### src/rtl/cpu_tick_sched.sv
`default_nettype none
// ============================================================================
// Module   : cpu_tick_sched
// Purpose  : Clock-enable scheduler for the processor core. A programmable
//            tick divider paces one-cycle CPU_EN pulses in free-run, single
//            step (one pulse per button press) or burst (N pulses then hold)
//            mode, all from the single 50 MHz board clock.
// Ports    : CLK_50     - system clock, rising edge
//            RST        - asynchronous active-high reset
//            MODE[1:0]  - 00 halt, 01 run, 10 step, 11 burst
//            STEP_BTN   - raw asynchronous step button, active high
//            DIV_LD     - load DIV_VAL into the divider terminal register
//            DIV_VAL    - new divider terminal value (period = value + 1)
//            BURST_N    - burst pulse count, sampled on entry to burst
//            CPU_EN     - registered one-cycle enable pulse to the core
//            BUSY       - high while running or bursting
//            BURST_DONE - high while holding after a completed burst
// Options  : STEP_DEBOUNCE_EN - when defined, the synchronized step level
//            must be stable for DEB_CYC cycles before it is accepted.
// Revision : 1.0 - initial release
// ============================================================================
module cpu_tick_sched #(
    parameter int CNT_W       = 26,
    parameter int DEFAULT_DIV = 50000000,
    parameter int DEB_CYC     = 1000000
) (
    input  logic             CLK_50,
    input  logic             RST,
    input  logic [1:0]       MODE,
    input  logic             STEP_BTN,
    input  logic             DIV_LD,
    input  logic [CNT_W-1:0] DIV_VAL,
    input  logic [7:0]       BURST_N,
    output logic             CPU_EN,
    output logic             BUSY,
    output logic             BURST_DONE
);

    typedef enum logic [2:0] {
        S_IDLE  = 3'd0,
        S_RUN   = 3'd1,
        S_STEP  = 3'd2,
        S_BURST = 3'd3,
        S_HOLD  = 3'd4
    } state_t;

    localparam logic [1:0] c_mode_run   = 2'b01;
    localparam logic [1:0] c_mode_step  = 2'b10;
    localparam logic [1:0] c_mode_burst = 2'b11;

    state_t           r_state;
    state_t           w_state_nxt;
    logic [CNT_W-1:0] r_div;
    logic [CNT_W-1:0] w_div_nxt;
    logic [CNT_W-1:0] r_cnt;
    logic [CNT_W-1:0] w_cnt_nxt;
    logic [7:0]       r_remain;
    logic [7:0]       w_remain_nxt;
    logic             w_en_nxt;
    logic             w_tc;

    // ------------------------------------------------------------------
    // Step button: 2-flop synchronizer, optional debounce, edge detect
    // ------------------------------------------------------------------
    logic r_sync1;
    logic r_sync2;
    logic r_step_prev;
    logic w_step_level;
    logic w_step_rise;

    always_ff @(posedge CLK_50 or posedge RST) begin
        if (RST) begin
            r_sync1     <= 1'b0;
            r_sync2     <= 1'b0;
            r_step_prev <= 1'b0;
        end else begin
            r_sync1     <= STEP_BTN;
            r_sync2     <= r_sync1;
            r_step_prev <= w_step_level;
        end
    end

`ifdef STEP_DEBOUNCE_EN
    localparam int c_deb_w = $clog2(DEB_CYC + 1);

    logic               r_step_acc;
    logic [c_deb_w-1:0] r_deb_cnt;

    // The accepted level flips only after the synchronized level has
    // disagreed with it on DEB_CYC consecutive cycles; any agreement
    // in between restarts the count.
    always_ff @(posedge CLK_50 or posedge RST) begin
        if (RST) begin
            r_step_acc <= 1'b0;
            r_deb_cnt  <= '0;
        end else if (r_sync2 == r_step_acc) begin
            r_deb_cnt <= '0;
        end else if (r_deb_cnt == c_deb_w'(DEB_CYC - 1)) begin
            r_step_acc <= r_sync2;
            r_deb_cnt  <= '0;
        end else begin
            r_deb_cnt <= r_deb_cnt + c_deb_w'(1);
        end
    end

    assign w_step_level = r_step_acc;
`else
    // Debounce disabled: DEB_CYC has no function in this build.
    logic w_deb_unused;
    assign w_deb_unused = (DEB_CYC > 0);
    assign w_step_level = r_sync2;
`endif

    assign w_step_rise = w_step_level & ~r_step_prev;

    // ------------------------------------------------------------------
    // Scheduler state machine
    // ------------------------------------------------------------------
    assign w_tc = (r_cnt == r_div);

    always_comb begin
        w_state_nxt  = r_state;
        w_cnt_nxt    = r_cnt;
        w_div_nxt    = r_div;
        w_remain_nxt = r_remain;
        w_en_nxt     = 1'b0;

        case (r_state)
            S_IDLE: begin
                w_cnt_nxt = '0;
                case (MODE)
                    c_mode_run:  w_state_nxt = S_RUN;
                    c_mode_step: w_state_nxt = S_STEP;
                    c_mode_burst: begin
                        if (BURST_N != 8'd0) begin
                            w_state_nxt  = S_BURST;
                            w_remain_nxt = BURST_N;
                        end else begin
                            w_state_nxt = S_HOLD;
                        end
                    end
                    default: w_state_nxt = S_IDLE;
                endcase
            end

            S_RUN: begin
                // Leaving the mode beats a coincident terminal count.
                if (MODE != c_mode_run) begin
                    w_state_nxt = S_IDLE;
                    w_cnt_nxt   = '0;
                end else if (DIV_LD) begin
                    w_cnt_nxt = '0;
                end else if (w_tc) begin
                    w_cnt_nxt = '0;
                    w_en_nxt  = 1'b1;
                end else begin
                    w_cnt_nxt = r_cnt + CNT_W'(1);
                end
            end

            S_BURST: begin
                if (MODE != c_mode_burst) begin
                    w_state_nxt = S_IDLE;
                    w_cnt_nxt   = '0;
                end else if (DIV_LD) begin
                    w_cnt_nxt = '0;
                end else if (w_tc) begin
                    w_cnt_nxt    = '0;
                    w_en_nxt     = 1'b1;
                    w_remain_nxt = r_remain - 8'd1;
                    if (r_remain == 8'd1) begin
                        w_state_nxt = S_HOLD;
                    end
                end else begin
                    w_cnt_nxt = r_cnt + CNT_W'(1);
                end
            end

            S_STEP: begin
                w_cnt_nxt = '0;
                if (MODE != c_mode_step) begin
                    w_state_nxt = S_IDLE;
                end else if (w_step_rise) begin
                    w_en_nxt = 1'b1;
                end
            end

            S_HOLD: begin
                // Parked until the switch leaves burst, so a burst cannot
                // re-trigger while MODE stays at 11.
                w_cnt_nxt = '0;
                if (MODE != c_mode_burst) begin
                    w_state_nxt = S_IDLE;
                end
            end

            default: begin
                w_state_nxt = S_IDLE;
                w_cnt_nxt   = '0;
            end
        endcase

        // A divider load always restarts the period from zero.
        if (DIV_LD) begin
            w_div_nxt = DIV_VAL;
            w_cnt_nxt = '0;
        end
    end

    always_ff @(posedge CLK_50 or posedge RST) begin
        if (RST) begin
            r_state    <= S_IDLE;
            r_cnt      <= '0;
            r_div      <= CNT_W'(DEFAULT_DIV);
            r_remain   <= 8'd0;
            CPU_EN     <= 1'b0;
            BUSY       <= 1'b0;
            BURST_DONE <= 1'b0;
        end else begin
            r_state    <= w_state_nxt;
            r_cnt      <= w_cnt_nxt;
            r_div      <= w_div_nxt;
            r_remain   <= w_remain_nxt;
            CPU_EN     <= w_en_nxt;
            BUSY       <= (w_state_nxt == S_RUN) || (w_state_nxt == S_BURST);
            BURST_DONE <= (w_state_nxt == S_HOLD);
        end
    end

endmodule
`default_nettype wire

### config.mk
export PLATFORM = asap7
export DESIGN_NAME = cpu_tick_sched
export DESIGN_NICKNAME = d
export VERILOG_FILES = /design/src/rtl/cpu_tick_sched.sv
export SDC_FILE = /design/constraint.sdc
export NUM_CORES = 1
export LEC_CHECK = 0
export ABC_CLOCK_PERIOD_IN_PS = 330
export BUFFER_PORTS_ARGS = -buffer_cell BUFx2_ASAP7_75t_R
export CAP_MARGIN = 0
export CELL_PAD_IN_SITES_DETAIL_PLACEMENT = 0
export CELL_PAD_IN_SITES_GLOBAL_PLACEMENT = 1
export CORE_MARGIN = 1
export CORE_UTILIZATION = 44
export CORNER = TC
export DETAILED_ROUTE_END_ITERATION = 12
export PLACE_DENSITY_LB_ADDON = 0.1
export RECOVER_POWER = 25
export SYNTH_ARGS = -nofsm -noshare
export SYNTH_HDL_FRONTEND = slang
export SYNTH_SLANG_ARGS = --single-unit
### constraint.sdc
# times in ps, capacitances in fF
create_clock -name CLK_50 -period 330 [get_ports CLK_50]
set_input_delay 33 -clock CLK_50 [delete_from_list [all_inputs] [get_ports CLK_50]]
set_output_delay 33 -clock CLK_50 [all_outputs]
set_load 0.5 [all_outputs]
Word level (Yosys, flattened, before mapping) --
Cells that the tools add are included.
Cells by class: add/subtract/negate cells 2, equality and inequality tests 20, mux-type cells 28, bitwise operators 2, reduce and logical (&&, ||, !) cells 5
Operators with widths (count):
- 2-to-1 mux 26 bit | 4
- one-hot mux 26 bit (2 select lines) | 1
- 2-to-1 mux 8 bit | 5
- adder 26 x 1 -> 26 bit (second input constant) | 1
- equality test 26 bit | 1
- 2-to-1 mux 3 bit | 8
- one-hot mux 8 bit (2 select lines) | 1
- one-hot mux 3 bit (5 select lines) | 1
- != test 2 bit (second input constant) | 6
- equality test 3 x 2 -> 1 bit (second input constant) | 3
- one-hot mux 3 bit (3 select lines) | 1
- equality test 8 x 1 -> 1 bit (second input constant) | 1
- nonzero test 8 bit | 1
- subtractor 8 x 1 -> 8 bit (second input constant) | 1
- equality test 3 x 1 -> 1 bit (second input constant) | 2
- equality test 3 bit (second input constant) | 2
- 2-to-1 mux 1 bit | 6
- AND reduction 6 bit | 1
- equality test 2 bit (second input constant) | 2
- != test 2 x 1 -> 1 bit (second input constant) | 2
- zero test 3 bit | 1
- one-hot mux 1 bit (3 select lines) | 1
- equality test 2 x 1 -> 1 bit (second input constant) | 1
- nonzero test 2 bit | 1
- 3 further kinds | 3
Storage, ports and cells: bits in registers 69, input port bits 40, output and inout port bits 3, word-level logic and storage cells 67

Depth between registers and ports, before layout --
Gate-level depths: netlist of the first run.
depth in word-level cells 8, gate-level depth with buffers 7, mapped depth without buffers 6

Worst setup path before layout of the first run --
No wires, ideal clock.
path type register to register, start register r_cnt[0], end register r_cnt[25], setup time 18.5 ps, arrival 325.9 ps, data required time 311.5 ps, path slack -14.4 ps, cell stages (with the launch flop) 7, path buffers 0, period minus slack after synthesis 344.4 ps, cells stage by stage DFFASRHQNx1 > OR5x1 > OR5x1 > OR3x1 > OR4x1 > XNOR2x1 > AND2x4
On the way: cells in the longest elaborated chain, start to end 5, elaborated cells on any way between the ends 7, those cells by class add/sub (1); eq/ne (1); mux (5)
Ends and longest elaborated chain:
- start: declaration | RTL line 55 | logic [CNT_W-1:0] r_cnt;
- start signal: assignment | RTL line 221 | r_cnt <= w_cnt_nxt;
- adder 26 x 1 -> 26 bit or equality test 26 bit (tied branches) | RTL line 157, 175, 119
- 2-to-1 mux 26 bit * | RTL line 153, 167
- 2-to-1 mux 26 bit (on tied branches) | RTL line 162, 148
- one-hot mux 26 bit (2 select lines) * | RTL line 128 | case (r_state)
- 2-to-1 mux 26 bit * | RTL line 204 | if (DIV_LD) begin
- named net w_cnt_nxt[25] | RTL line 56 | logic [CNT_W-1:0] w_cnt_nxt;
The timed path passes the listed nets; every way through them passes the cells marked *. A chain may end at the register's enable or synchronous reset.

Worst setup path after layout of the first run --
start register r_cnt[4], end register r_cnt[25]
The elaborated chain is that of the path after synthesis.

==> flow_summary.toml, run 1 <==
[outcome]
status = "complete, no violations"

[power]
p_seq_share_pct = 43.9
comb_power_share_pct = 25.2
power.total_mw = 0.513
vdd_drop_max_mv = 4.36
power.net_switching_mw = 0.168
p_int_mw = 0.345
power_density_mw_per_mm2 = 7550
p_leak_nw = 48.1
power_frac_clock_pct = 30.9
switching_share_pct = 32.8

[yosys]
synth_area_um2 = 53.7
ys_types = 32
yosys_warnings = 1
yosysSeqAreaShare_pct = 47.3
synth_seq_cells = 67
syn_inst = 351
avgSynthCellArea_um2 = 0.153

[finish]
fin_util_pct = 57.1
layout.nets = 559
fin_area_um2 = 67.9
fin_cells = 604
fill_cells = 624
n_antenna_cell = 0
most-common-layout-cells = "BUFx2, DFFASRHQNx1, TIEHIx1, NAND2x1, OA21x2"
area_growth_pct = 26.4
drive_gt1_share_pct = 41.4
final_common_cell = "BUFx2"

[place]
io_buffers = 42
dp_slack_ps = 2.84
dp_hpwl_um = 799
gp_congestion = 0.583
dp_cells = 555
placed_cell_area_um2 = 63.9

[timing]
min_period_ps = 326
fin_skew_ps = 4.95
hold_viol_final = 0
whs_ps = 5.42
setup_viol = 0
fmax_mhz = 3070
fin_tns_setup_ps = 0
slew_viol_final = 0
max_slew_margin_pct = 34.9
min_period_over_period_pct = 98.7
worstMarginPinSlew_ps = 208
rsz0062_at_grt = "true"
layout_setup_ws_ps = 4.36

[global_routing]
grt_remaining_overflow = 0
m2_usage_pct = 18.9
grt_pass1_wl_um = 1650
grt_max_degree = 53
grt_pass1_vias = 3542
grt_busiest_layer = "M2"
grt_use_total_pct = 7.74
globalRoutem4Util_pct = 2.10
m3_usage_pct = 14.4

[routing]
drc_errors = 0
viasPerCell = 6.20
routed_wl_um = 1030
ant_nets = 0
vias = 3742
firstDrtPassIters = 3
drt_iter0_markers = 60
drt-wirelength-per-cell_um = 1.71

[worst_setup_path]
cp.arrival_ps = 372
worstPathCellList = "OR5x1 -> OR5x1 -> OR3x1 -> OR4x1 -> XNOR2x1 -> AND2x4"
start_kind = "register"
slowest_delay_ps = 64
critPathRequiredTime_ps = 376
cp_top_family = "simple AND/OR/NAND/NOR gates"
cpMaxStageDelayCell = "OR5x1"
crit_top_cell = "OR5x1"
end_kind = "register"
critPathKind = "register to register"
path_max_fanout = 6
crit_buf_inv = 0

[run]
cap_violations = 0

[floorplanning]
dieHeight_um = 13.1
dieArea_um2 = 170
boundaryPins = 43
core_um2 = 119
die_width_um = 13.1
rows = 40
floorplan.initialDensity_pct = 45.2

[clocking]
clk_latency_ps = 63
clk_pin_slew_ps = 25
cts-htree-levels = 3
clockBufferDepth = 2
cts_sinks = 67
cts-root-buf = "BUFx4"
tritoncts.num_buffers = 9
cts_tree = "done"

[hold_path]
hp-class = "input pin to register"
[synthesized netlist by cell type]
| cell | number | area, um2 |
|---|---|---|
| OR2x2 | 10 | 0.875 |
| AO22x1 | 5 | 0.656 |
| OR4x1 | 11 | 1.12 |
| AND5x1 | 3 | 0.350 |
| AO31x2 | 1 | 0.233 |
| OR5x1 | 3 | 0.350 |
| DFFASRHQNx1 | 67 | 25.4 |
| XNOR2x2 | 18 | 2.89 |
| AO32x1 | 1 | 0.117 |
| NAND3x1 | 1 | 0.160 |
| NOR3x1 | 1 | 0.160 |
| NOR2x1 | 1 | 0.0875 |
| AOI22x1 | 1 | 0.146 |
| NAND2x1 | 44 | 3.85 |
| AND2x4 | 1 | 0.146 |
| AND2x2 | 13 | 1.14 |
| AND3x1 | 26 | 2.27 |
| OAI21x1 | 4 | 0.467 |
| OR3x1 | 13 | 1.14 |
| AO221x1 | 1 | 0.146 |
| AOI21x1 | 1 | 0.117 |
| AO21x1 | 13 | 1.14 |
| OA21x2 | 35 | 3.57 |
| AND4x1 | 11 | 1.12 |
| AO211x2 | 7 | 1.63 |
| OA211x2 | 1 | 0.117 |
| TIEHIx1 | 1 | 0.0437 |
| XNOR2x1 | 2 | 0.350 |
| XOR2x2 | 6 | 0.962 |
| OA22x2 | 5 | 0.729 |
| INVx1 | 33 | 1.44 |
| BUFx2 | 11 | 0.802 |
[cell families (layout without fill, tap and decap cells)]
| family | after synthesis | in the layout | synth area share [%] |
|---|---|---|---|
| AO/OA/AOI/OAI | 75 | 75 | 16.9 |
| XOR/XNOR | 26 | 26 | 7.82 |
| buffers and inverters | 44 | 151 | 4.18 |
| flip-flops | 67 | 67 | 47.3 |
| other | 1 | 67 | 0.0814 |
| AND/OR/NAND/NOR | 138 | 138 | 23.8 |
[flip-flops by register name (all words and copies together), names as in the netlist]
name         count
r_sync2          1
CPU_EN           1
r_step_prev      1
r_div           26
r_sync1          1
r_remain         8
BUSY             1
r_cnt           26
r_state          1
BURST_DONE       1
[tightest hold or removal path, cell delays in order]
cell and delay, ps:
BUFx2 15, BUFx2 17, OA21x2 22
[final timing paths]
kind                                    start                      end  slack [ps]  depth (start not counted)
max reg2reg                r_cnt[4]$_DFF_PP0_      r_cnt[25]$_DFF_PP0_           4                          6
min                                DIV_VAL[9]     r_div[9]$_DFFE_PP0P_           5                          3
min in group asynchronous                 RST  r_remain[6]$_DFFE_PP0P_          36                          3
max                        r_cnt[4]$_DFF_PP0_      r_cnt[25]$_DFF_PP0_           4                          6
min reg2reg                 r_sync1$_DFF_PP0_        r_sync2$_DFF_PP0_          47                          1
max in group asynchronous                 RST     r_div[7]$_DFFE_PP1P_         138                          4
[power groups by stage]
stage | clock (mW) | combinational [mW] | sequential, mW
4_1_cts | 0.161 | 0.130 | 0.225
2_1_floorplan | 0 | 0.105 | 0.227
3_3_place_gp | 0 | 0.123 | 0.230
6_report | 0.158 | 0.130 | 0.225
5_1_grt | 0.168 | 0.136 | 0.227
3_5_place_dp | 0 | 0.124 | 0.231
[cell type report]
cell class	count	area (um2)	share of cell area, %
clock buffers	10	1.09	1.61
clock inverters	6	0.481	0.708
inverters	33	1.46	2.15
multi-input cells	239	26.2	38.6
flip-flops and latches	67	25.4	37.4
well taps	80	2.33	3.43
tie cells	67	2.93	4.31
repair buffers	102	8.02	11.8
[what timing repair did]
action | in CTS | in global routing
gates resized for setup | 0 | 1
setup endpoints to repair | 1 | 2
endpoints found under the hold margin | 48 | 1
hold buffers | 29 | 1
setup buffers | 0 | 3
pin swaps | 1 | 5
[metal layers]
| layer | routed length [um] | up-vias |
|---|---|---|
| M5 | 33 | 0 |
| M1 | - | 1479 |
| M7 | 0 | - |
| M3 | 470 | 150 |
| M6 | 0 | 0 |
| M2 | 452 | 2077 |
| M4 | 73 | 36 |
No activity file was read; power rests on OpenSTA's default activity.
==> run 2, diff against run 1 <==
--- a/config.mk
+++ b/config.mk
@@ -6,14 +6,14 @@
 export NUM_CORES = 1
 export LEC_CHECK = 0
 export ABC_CLOCK_PERIOD_IN_PS = 330
-export BUFFER_PORTS_ARGS = -buffer_cell BUFx2_ASAP7_75t_R
 export CAP_MARGIN = 0
 export CELL_PAD_IN_SITES_DETAIL_PLACEMENT = 0
 export CELL_PAD_IN_SITES_GLOBAL_PLACEMENT = 1
 export CORE_MARGIN = 1
-export CORE_UTILIZATION = 44
+export CORE_UTILIZATION = 47
 export CORNER = TC
 export DETAILED_ROUTE_END_ITERATION = 12
+export DONT_BUFFER_PORTS = 1
 export PLACE_DENSITY_LB_ADDON = 0.1
 export RECOVER_POWER = 25
 export SYNTH_ARGS = -nofsm -noshare
==> flow_summary.toml, run 2 (same netlist as run 1, synthesis figures left out) <==
[clocking]
cts_sinks = 67
clk_pin_slew_ps = 22
clockBufferDepth = 2
postCtsSetupRepairBufs = 0
cts-root-buf = "BUFx4"
cts-htree-levels = 3
clk_latency_ps = 63
cts_tree = "done"
post_cts_resized = 0
tritoncts.num_buffers = 9

[routing]
ant_nets = 0
vias = 3807
drt-wirelength-per-cell_um = 1.78
routed_wl_um = 1060
drc_errors = 0
wl_m2_um = 419
drt_iter0_markers = 51
wl_m4_um = 86
firstDrtPassIters = 4
wl_m3_um = 520
viasPerCell = 6.39

[timing]
worstMarginPinSlew_ps = 173
fin_skew_ps = 4.10
hold_viol_final = 0
rsz0062_at_grt = "false"
layout_setup_ws_ps = 7.22
fmax_mhz = 3100
min_period_over_period_pct = 97.8
slew_viol_final = 0
max_slew_margin_pct = 45.9
min_period_ps = 323
setup_viol = 0
whs_ps = 4.42

[finish]
most-common-layout-cells = "BUFx2, DFFASRHQNx1, TIEHIx1, NAND2x1, OA21x2"
largestRegisters = "r_cnt: 26 flops, r_div: 26 flops, r_remain: 8 flops"
n_antenna_cell = 0
final_common_cell = "BUFx2"
layout.nets = 553
drive_gt1_share_pct = 40.5
fin_area_um2 = 67.4
fin_util_pct = 60.2
area_growth_pct = 25.5

[power]
switching_share_pct = 30.0
p_seq_share_pct = 41.5
power.net_switching_mw = 0.163
p_int_mw = 0.382
power_frac_clock_pct = 34.5
p_leak_nw = 47.4
comb_power_share_pct = 24.0
power_density_mw_per_mm2 = 8090
vdd_drop_max_mv = 5.32
power.total_mw = 0.545

[worst_setup_path]
crit_buf_inv = 2
worstPathCellList = "BUFx3 -> XNOR2x2 -> AND4x1 -> AND5x1 -> AND4x1 -> BUFx6f -> AO211x2 -> OA21x2"
end_kind = "register"
cpMaxStageDelayCell = "DFFASRHQNx1"
start_kind = "register"
crit_top_cell = "AND4x1"
critPathRequiredTime_ps = 375
path_max_fanout = 8
critPathKind = "register to register"
slowest_delay_ps = 63
cp_top_family = "simple AND/OR/NAND/NOR gates"
cp.arrival_ps = 368

[floorplanning]
dieHeight_um = 12.7
dieArea_um2 = 161
core_um2 = 112
floorplan.initialDensity_pct = 48.0
die_width_um = 12.7
rows = 39
boundaryPins = 43

[global_routing]
grt_pass1_wl_um = 1730
grt_remaining_overflow = 0
grt_use_total_pct = 8.38
globalRoutem4Util_pct = 1.99
m3_usage_pct = 16.2
grt_pass1_vias = 3634
grt_max_degree = 53
m2_usage_pct = 20.1
grt_busiest_layer = "M2"

[place]
io_buffers = 0
gp_congestion = 0.558
dp_slack_ps = 10.1
placed_cell_area_um2 = 60.4
dp_hpwl_um = 772

[hold_path]
hp-class = "input pin to register"

[run]
cap_violations = 0

[outcome]
status = "complete, no violations"
## run 2: cell count changes in the layout (fill, tap and decap cells not counted), sizes merged
cell,change
INV,-4
BUF,-2
## run 2: repair_timing
item	4_1_cts	5_1_grt
hold buffers	70	1
hold endpoints to repair	58	1
setup endpoints to repair	0	1
## run 2: final cells by class
cell class              count  area, um2
fillers                   621       44.6
clock inverters             2      0.160
tie cells                  67       2.93
clock buffers              14       1.78
flip-flops and latches     67       25.4
multi-input cells         239       26.0
inverters                  33       1.46
repair buffers             96       7.39
well taps                  78       2.27
## run 2: per-layer routing
layer / up-vias / part of all wire (%)
M7: - / 0
M1: 1467 / -
M4: 41 / 8.1
M5: 0 / 3.1
M6: 0 / 0
M3: 187 / 49
M2: 2112 / 40
## run 2: through the flow
step                std cells  TNS (ps)
global route              596         0
detailed placement        509         0
floorplan                 417     -32.3
CTS                       595         0
global placement          509         0
finish                    596         0
## run 2: path summary, 6_finish.rpt
check	from	to	slack, ps	cells after the start
hold / removal	DIV_LD	BUSY$_DFF_PP0_	4	2
setup reg to reg	r_cnt[2]$_DFF_PP0_	r_remain[5]$_DFFE_PP0P_	7	8
min in group asynchronous	RST	r_div[23]$_DFFE_PP1P_	11	4
hold reg to reg	r_sync1$_DFF_PP0_	r_sync2$_DFF_PP0_	47	1
setup / recovery	r_cnt[2]$_DFF_PP0_	r_remain[5]$_DFFE_PP0P_	7	8
max in group asynchronous	RST	r_div[22]$_DFFE_PP1P_	191	5
## run 2: power groups by stage
stage	logic, mW	clock network (mW)	registers [mW]
after global placement	0.111	0	0.231
after global routing	0.138	0.198	0.228
after floorplan	0.105	0	0.227
final	0.131	0.188	0.226
after CTS	0.131	0.190	0.226
after detailed placement	0.113	0	0.231
==> run 3, diff against run 2 <==
--- a/config.mk
+++ b/config.mk
@@ -10,8 +10,9 @@
 export CELL_PAD_IN_SITES_DETAIL_PLACEMENT = 0
 export CELL_PAD_IN_SITES_GLOBAL_PLACEMENT = 1
 export CORE_MARGIN = 1
-export CORE_UTILIZATION = 47
+export CORE_UTILIZATION = 48
 export CORNER = TC
+export CTS_BUF_LIST = BUFx8_ASAP7_75t_R
 export DETAILED_ROUTE_END_ITERATION = 12
 export DONT_BUFFER_PORTS = 1
 export PLACE_DENSITY_LB_ADDON = 0.1
==> flow_summary.toml, run 3 (same netlist as run 1, synthesis figures left out) <==
[outcome]
status = "complete, no violations"

[worst_setup_path]
cp_top_family = "simple AND/OR/NAND/NOR gates"
slowest_delay_ps = 61
start_kind = "register"
critPathRequiredTime_ps = 365
critPathKind = "register to register"
cp.arrival_ps = 357
crit_buf_inv = 0
cpMaxStageDelayCell = "DFFASRHQNx1"
r2r_cells = 6
r2r-end = "r_cnt[25]$_DFF_PP0_"
crit_top_cell = "OR5x1"
path_max_fanout = 6
r2r_slack_ps = 8
end_kind = "register"
worstPathCellList = "OR5x1 -> OR5x1 -> OR3x1 -> OR4x1 -> XNOR2x1 -> AND2x4"
r2r_start = "r_cnt[4]$_DFF_PP0_"

[routing]
vias = 3619
drt_iter0_markers = 66
drc_errors = 0
viasPerCell = 6.49
routed_wl_um = 1020
drt-wirelength-per-cell_um = 1.83
firstDrtPassIters = 3
ant_nets = 0

[finish]
n_antenna_cell = 0
largestRegisters = "r_cnt: 26 flops, r_div: 26 flops, r_remain: 8 flops"
area_growth_pct = 21.3
most-common-layout-cells = "DFFASRHQNx1, TIEHIx1, NAND2x1, BUFx2"
drive_gt1_share_pct = 35.7
fin_area_um2 = 65.2
fin_cells = 558
layout.nets = 517
fill_cells = 584

[global_routing]
grt_use_total_pct = 7.94
grt_max_degree = 53
grt_pass1_wl_um = 1630
grt_pass1_vias = 3402
grt_remaining_overflow = 0

[hold_path]
hp-start = "MODE[0]"
hold_path_end = "r_state[1]$_DFF_PP0_"
holdPathStages = 2
hp-class = "input pin to register"

[floorplanning]
core_um2 = 108
rows = 38
floorplan.initialDensity_pct = 49.7
dieHeight_um = 12.6
dieArea_um2 = 158
boundaryPins = 43
die_width_um = 12.6

[timing]
rsz0062_at_grt = "true"
max_slew_margin_pct = 2.71
whs_ps = 2.09
setup_viol = 0
fin_skew_ps = 3.30
slew_viol_final = 0
min_period_ps = 322
worstMarginPinSlew_ps = 311
hold_viol_final = 0
fmax_mhz = 3100
min_period_over_period_pct = 97.7

[clocking]
tritoncts.num_buffers = 9
clk_pin_slew_ps = 15
postCtsSetupRepairBufs = 0
clk_latency_ps = 53
clockBufferDepth = 2
cts_sinks = 67
cts-root-buf = "BUFx8"
cts_tree = "done"
cts-htree-levels = 3

[place]
gp_congestion = 0.529
dp_cells = 505
io_buffers = 0
dp_hpwl_um = 772
placed_cell_area_um2 = 60.1

[power]
power.total_mw = 0.548
p_leak_nw = 44.9
power_density_mw_per_mm2 = 8400
vdd_drop_max_mv = 4.55

[run]
cap_violations = 0
## run 3: changes by cell type in the layout (fill, tap and decap cells not counted), sizes merged
cell / previous run / this run
BUF: 110 / 71
INV: 35 / 38
## run 3: power breakdown
group | internal [mW] | switching, mW | total (mW) | leakage (nW)
clock | 0.115 | 0.0846 | 0.200 | 2.81
combinational | 0.0719 | 0.0487 | 0.121 | 31.0
sequential | 0.202 | 0.0254 | 0.227 | 11.2
## run 3: how the worst max path moves through the flow
| stage | from | endpoint | slack, ps | cells after the start |
|---|---|---|---|---|
| 4_1_cts | r_cnt[2]$_DFF_PP0_ | r_remain[6]$_DFFE_PP0P_ | 0.2 | 8 |
| 3_3_place_gp | r_cnt[2]$_DFF_PP0_ | r_remain[2]$_DFFE_PP0P_ | 4 | 8 |
| 5_1_grt | r_cnt[3]$_DFF_PP0_ | r_cnt[25]$_DFF_PP0_ | -2 | 6 |
| 2_1_floorplan | r_cnt[0]$_DFF_PP0_ | r_cnt[25]$_DFF_PP0_ | -14 | 6 |
| 3_5_place_dp | r_cnt[3]$_DFF_PP0_ | r_cnt[25]$_DFF_PP0_ | 3 | 6 |
| 6_report | r_cnt[4]$_DFF_PP0_ | r_cnt[25]$_DFF_PP0_ | 8 | 6 |
## run 3: layout make-up
class                      count  area (um2)  area share, %
sequential                    67        25.4           39.0
inverter                      33        1.46           2.24
multi-input combinational    239        26.2           40.2
tie                           67        2.93           4.50
clock buffer                  11        1.92           2.95
clock inverter                 5       0.248          0.380
timing repair buffer          60        4.77           7.32
tap                           76        2.22           3.40
## run 3: timing repair
| item | 4_1_cts | 5_1_grt |
|---|---|---|
| setup endpoints to repair | 1 | 13 |
| hold buffers | 30 | 7 |
| pin swaps | 1 | 0 |
| resized for setup | 0 | 1 |
| gates cloned | 0 | 0 |
| endpoints found under the hold margin | 41 | 7 |
## run 3: worst register-to-register path, stage by stage (launching register included)
cell	delay, ps
DFFASRHQNx1	61
OR5x1	54
OR5x1	58
OR3x1	48
OR4x1	46
XNOR2x1	16
AND2x4	21
## run 3: metrics by stage
stage	setup TNS, ps	util (%)	setup WS, ps
final	0	60.3	7.55
after global routing	-1.74	60.3	-1.74
after CTS	0	59.7	0.210
after detailed placement	0	55.7	3.06
after global placement	0	55.7	3.66
after floorplan	-32.3	-	-14.4
## run 3: per-layer routing
metal	up-vias	part of all wire [%]	wire [um]	GRT usage [%]
M2	2013	41	418	18.5
M6	0	0	0	0
M5	0	3.7	38	2.65
M4	37	7.5	77	2.84
M7	-	0	0	0
M1	1394	-	-	-
M3	175	48	488	15.2
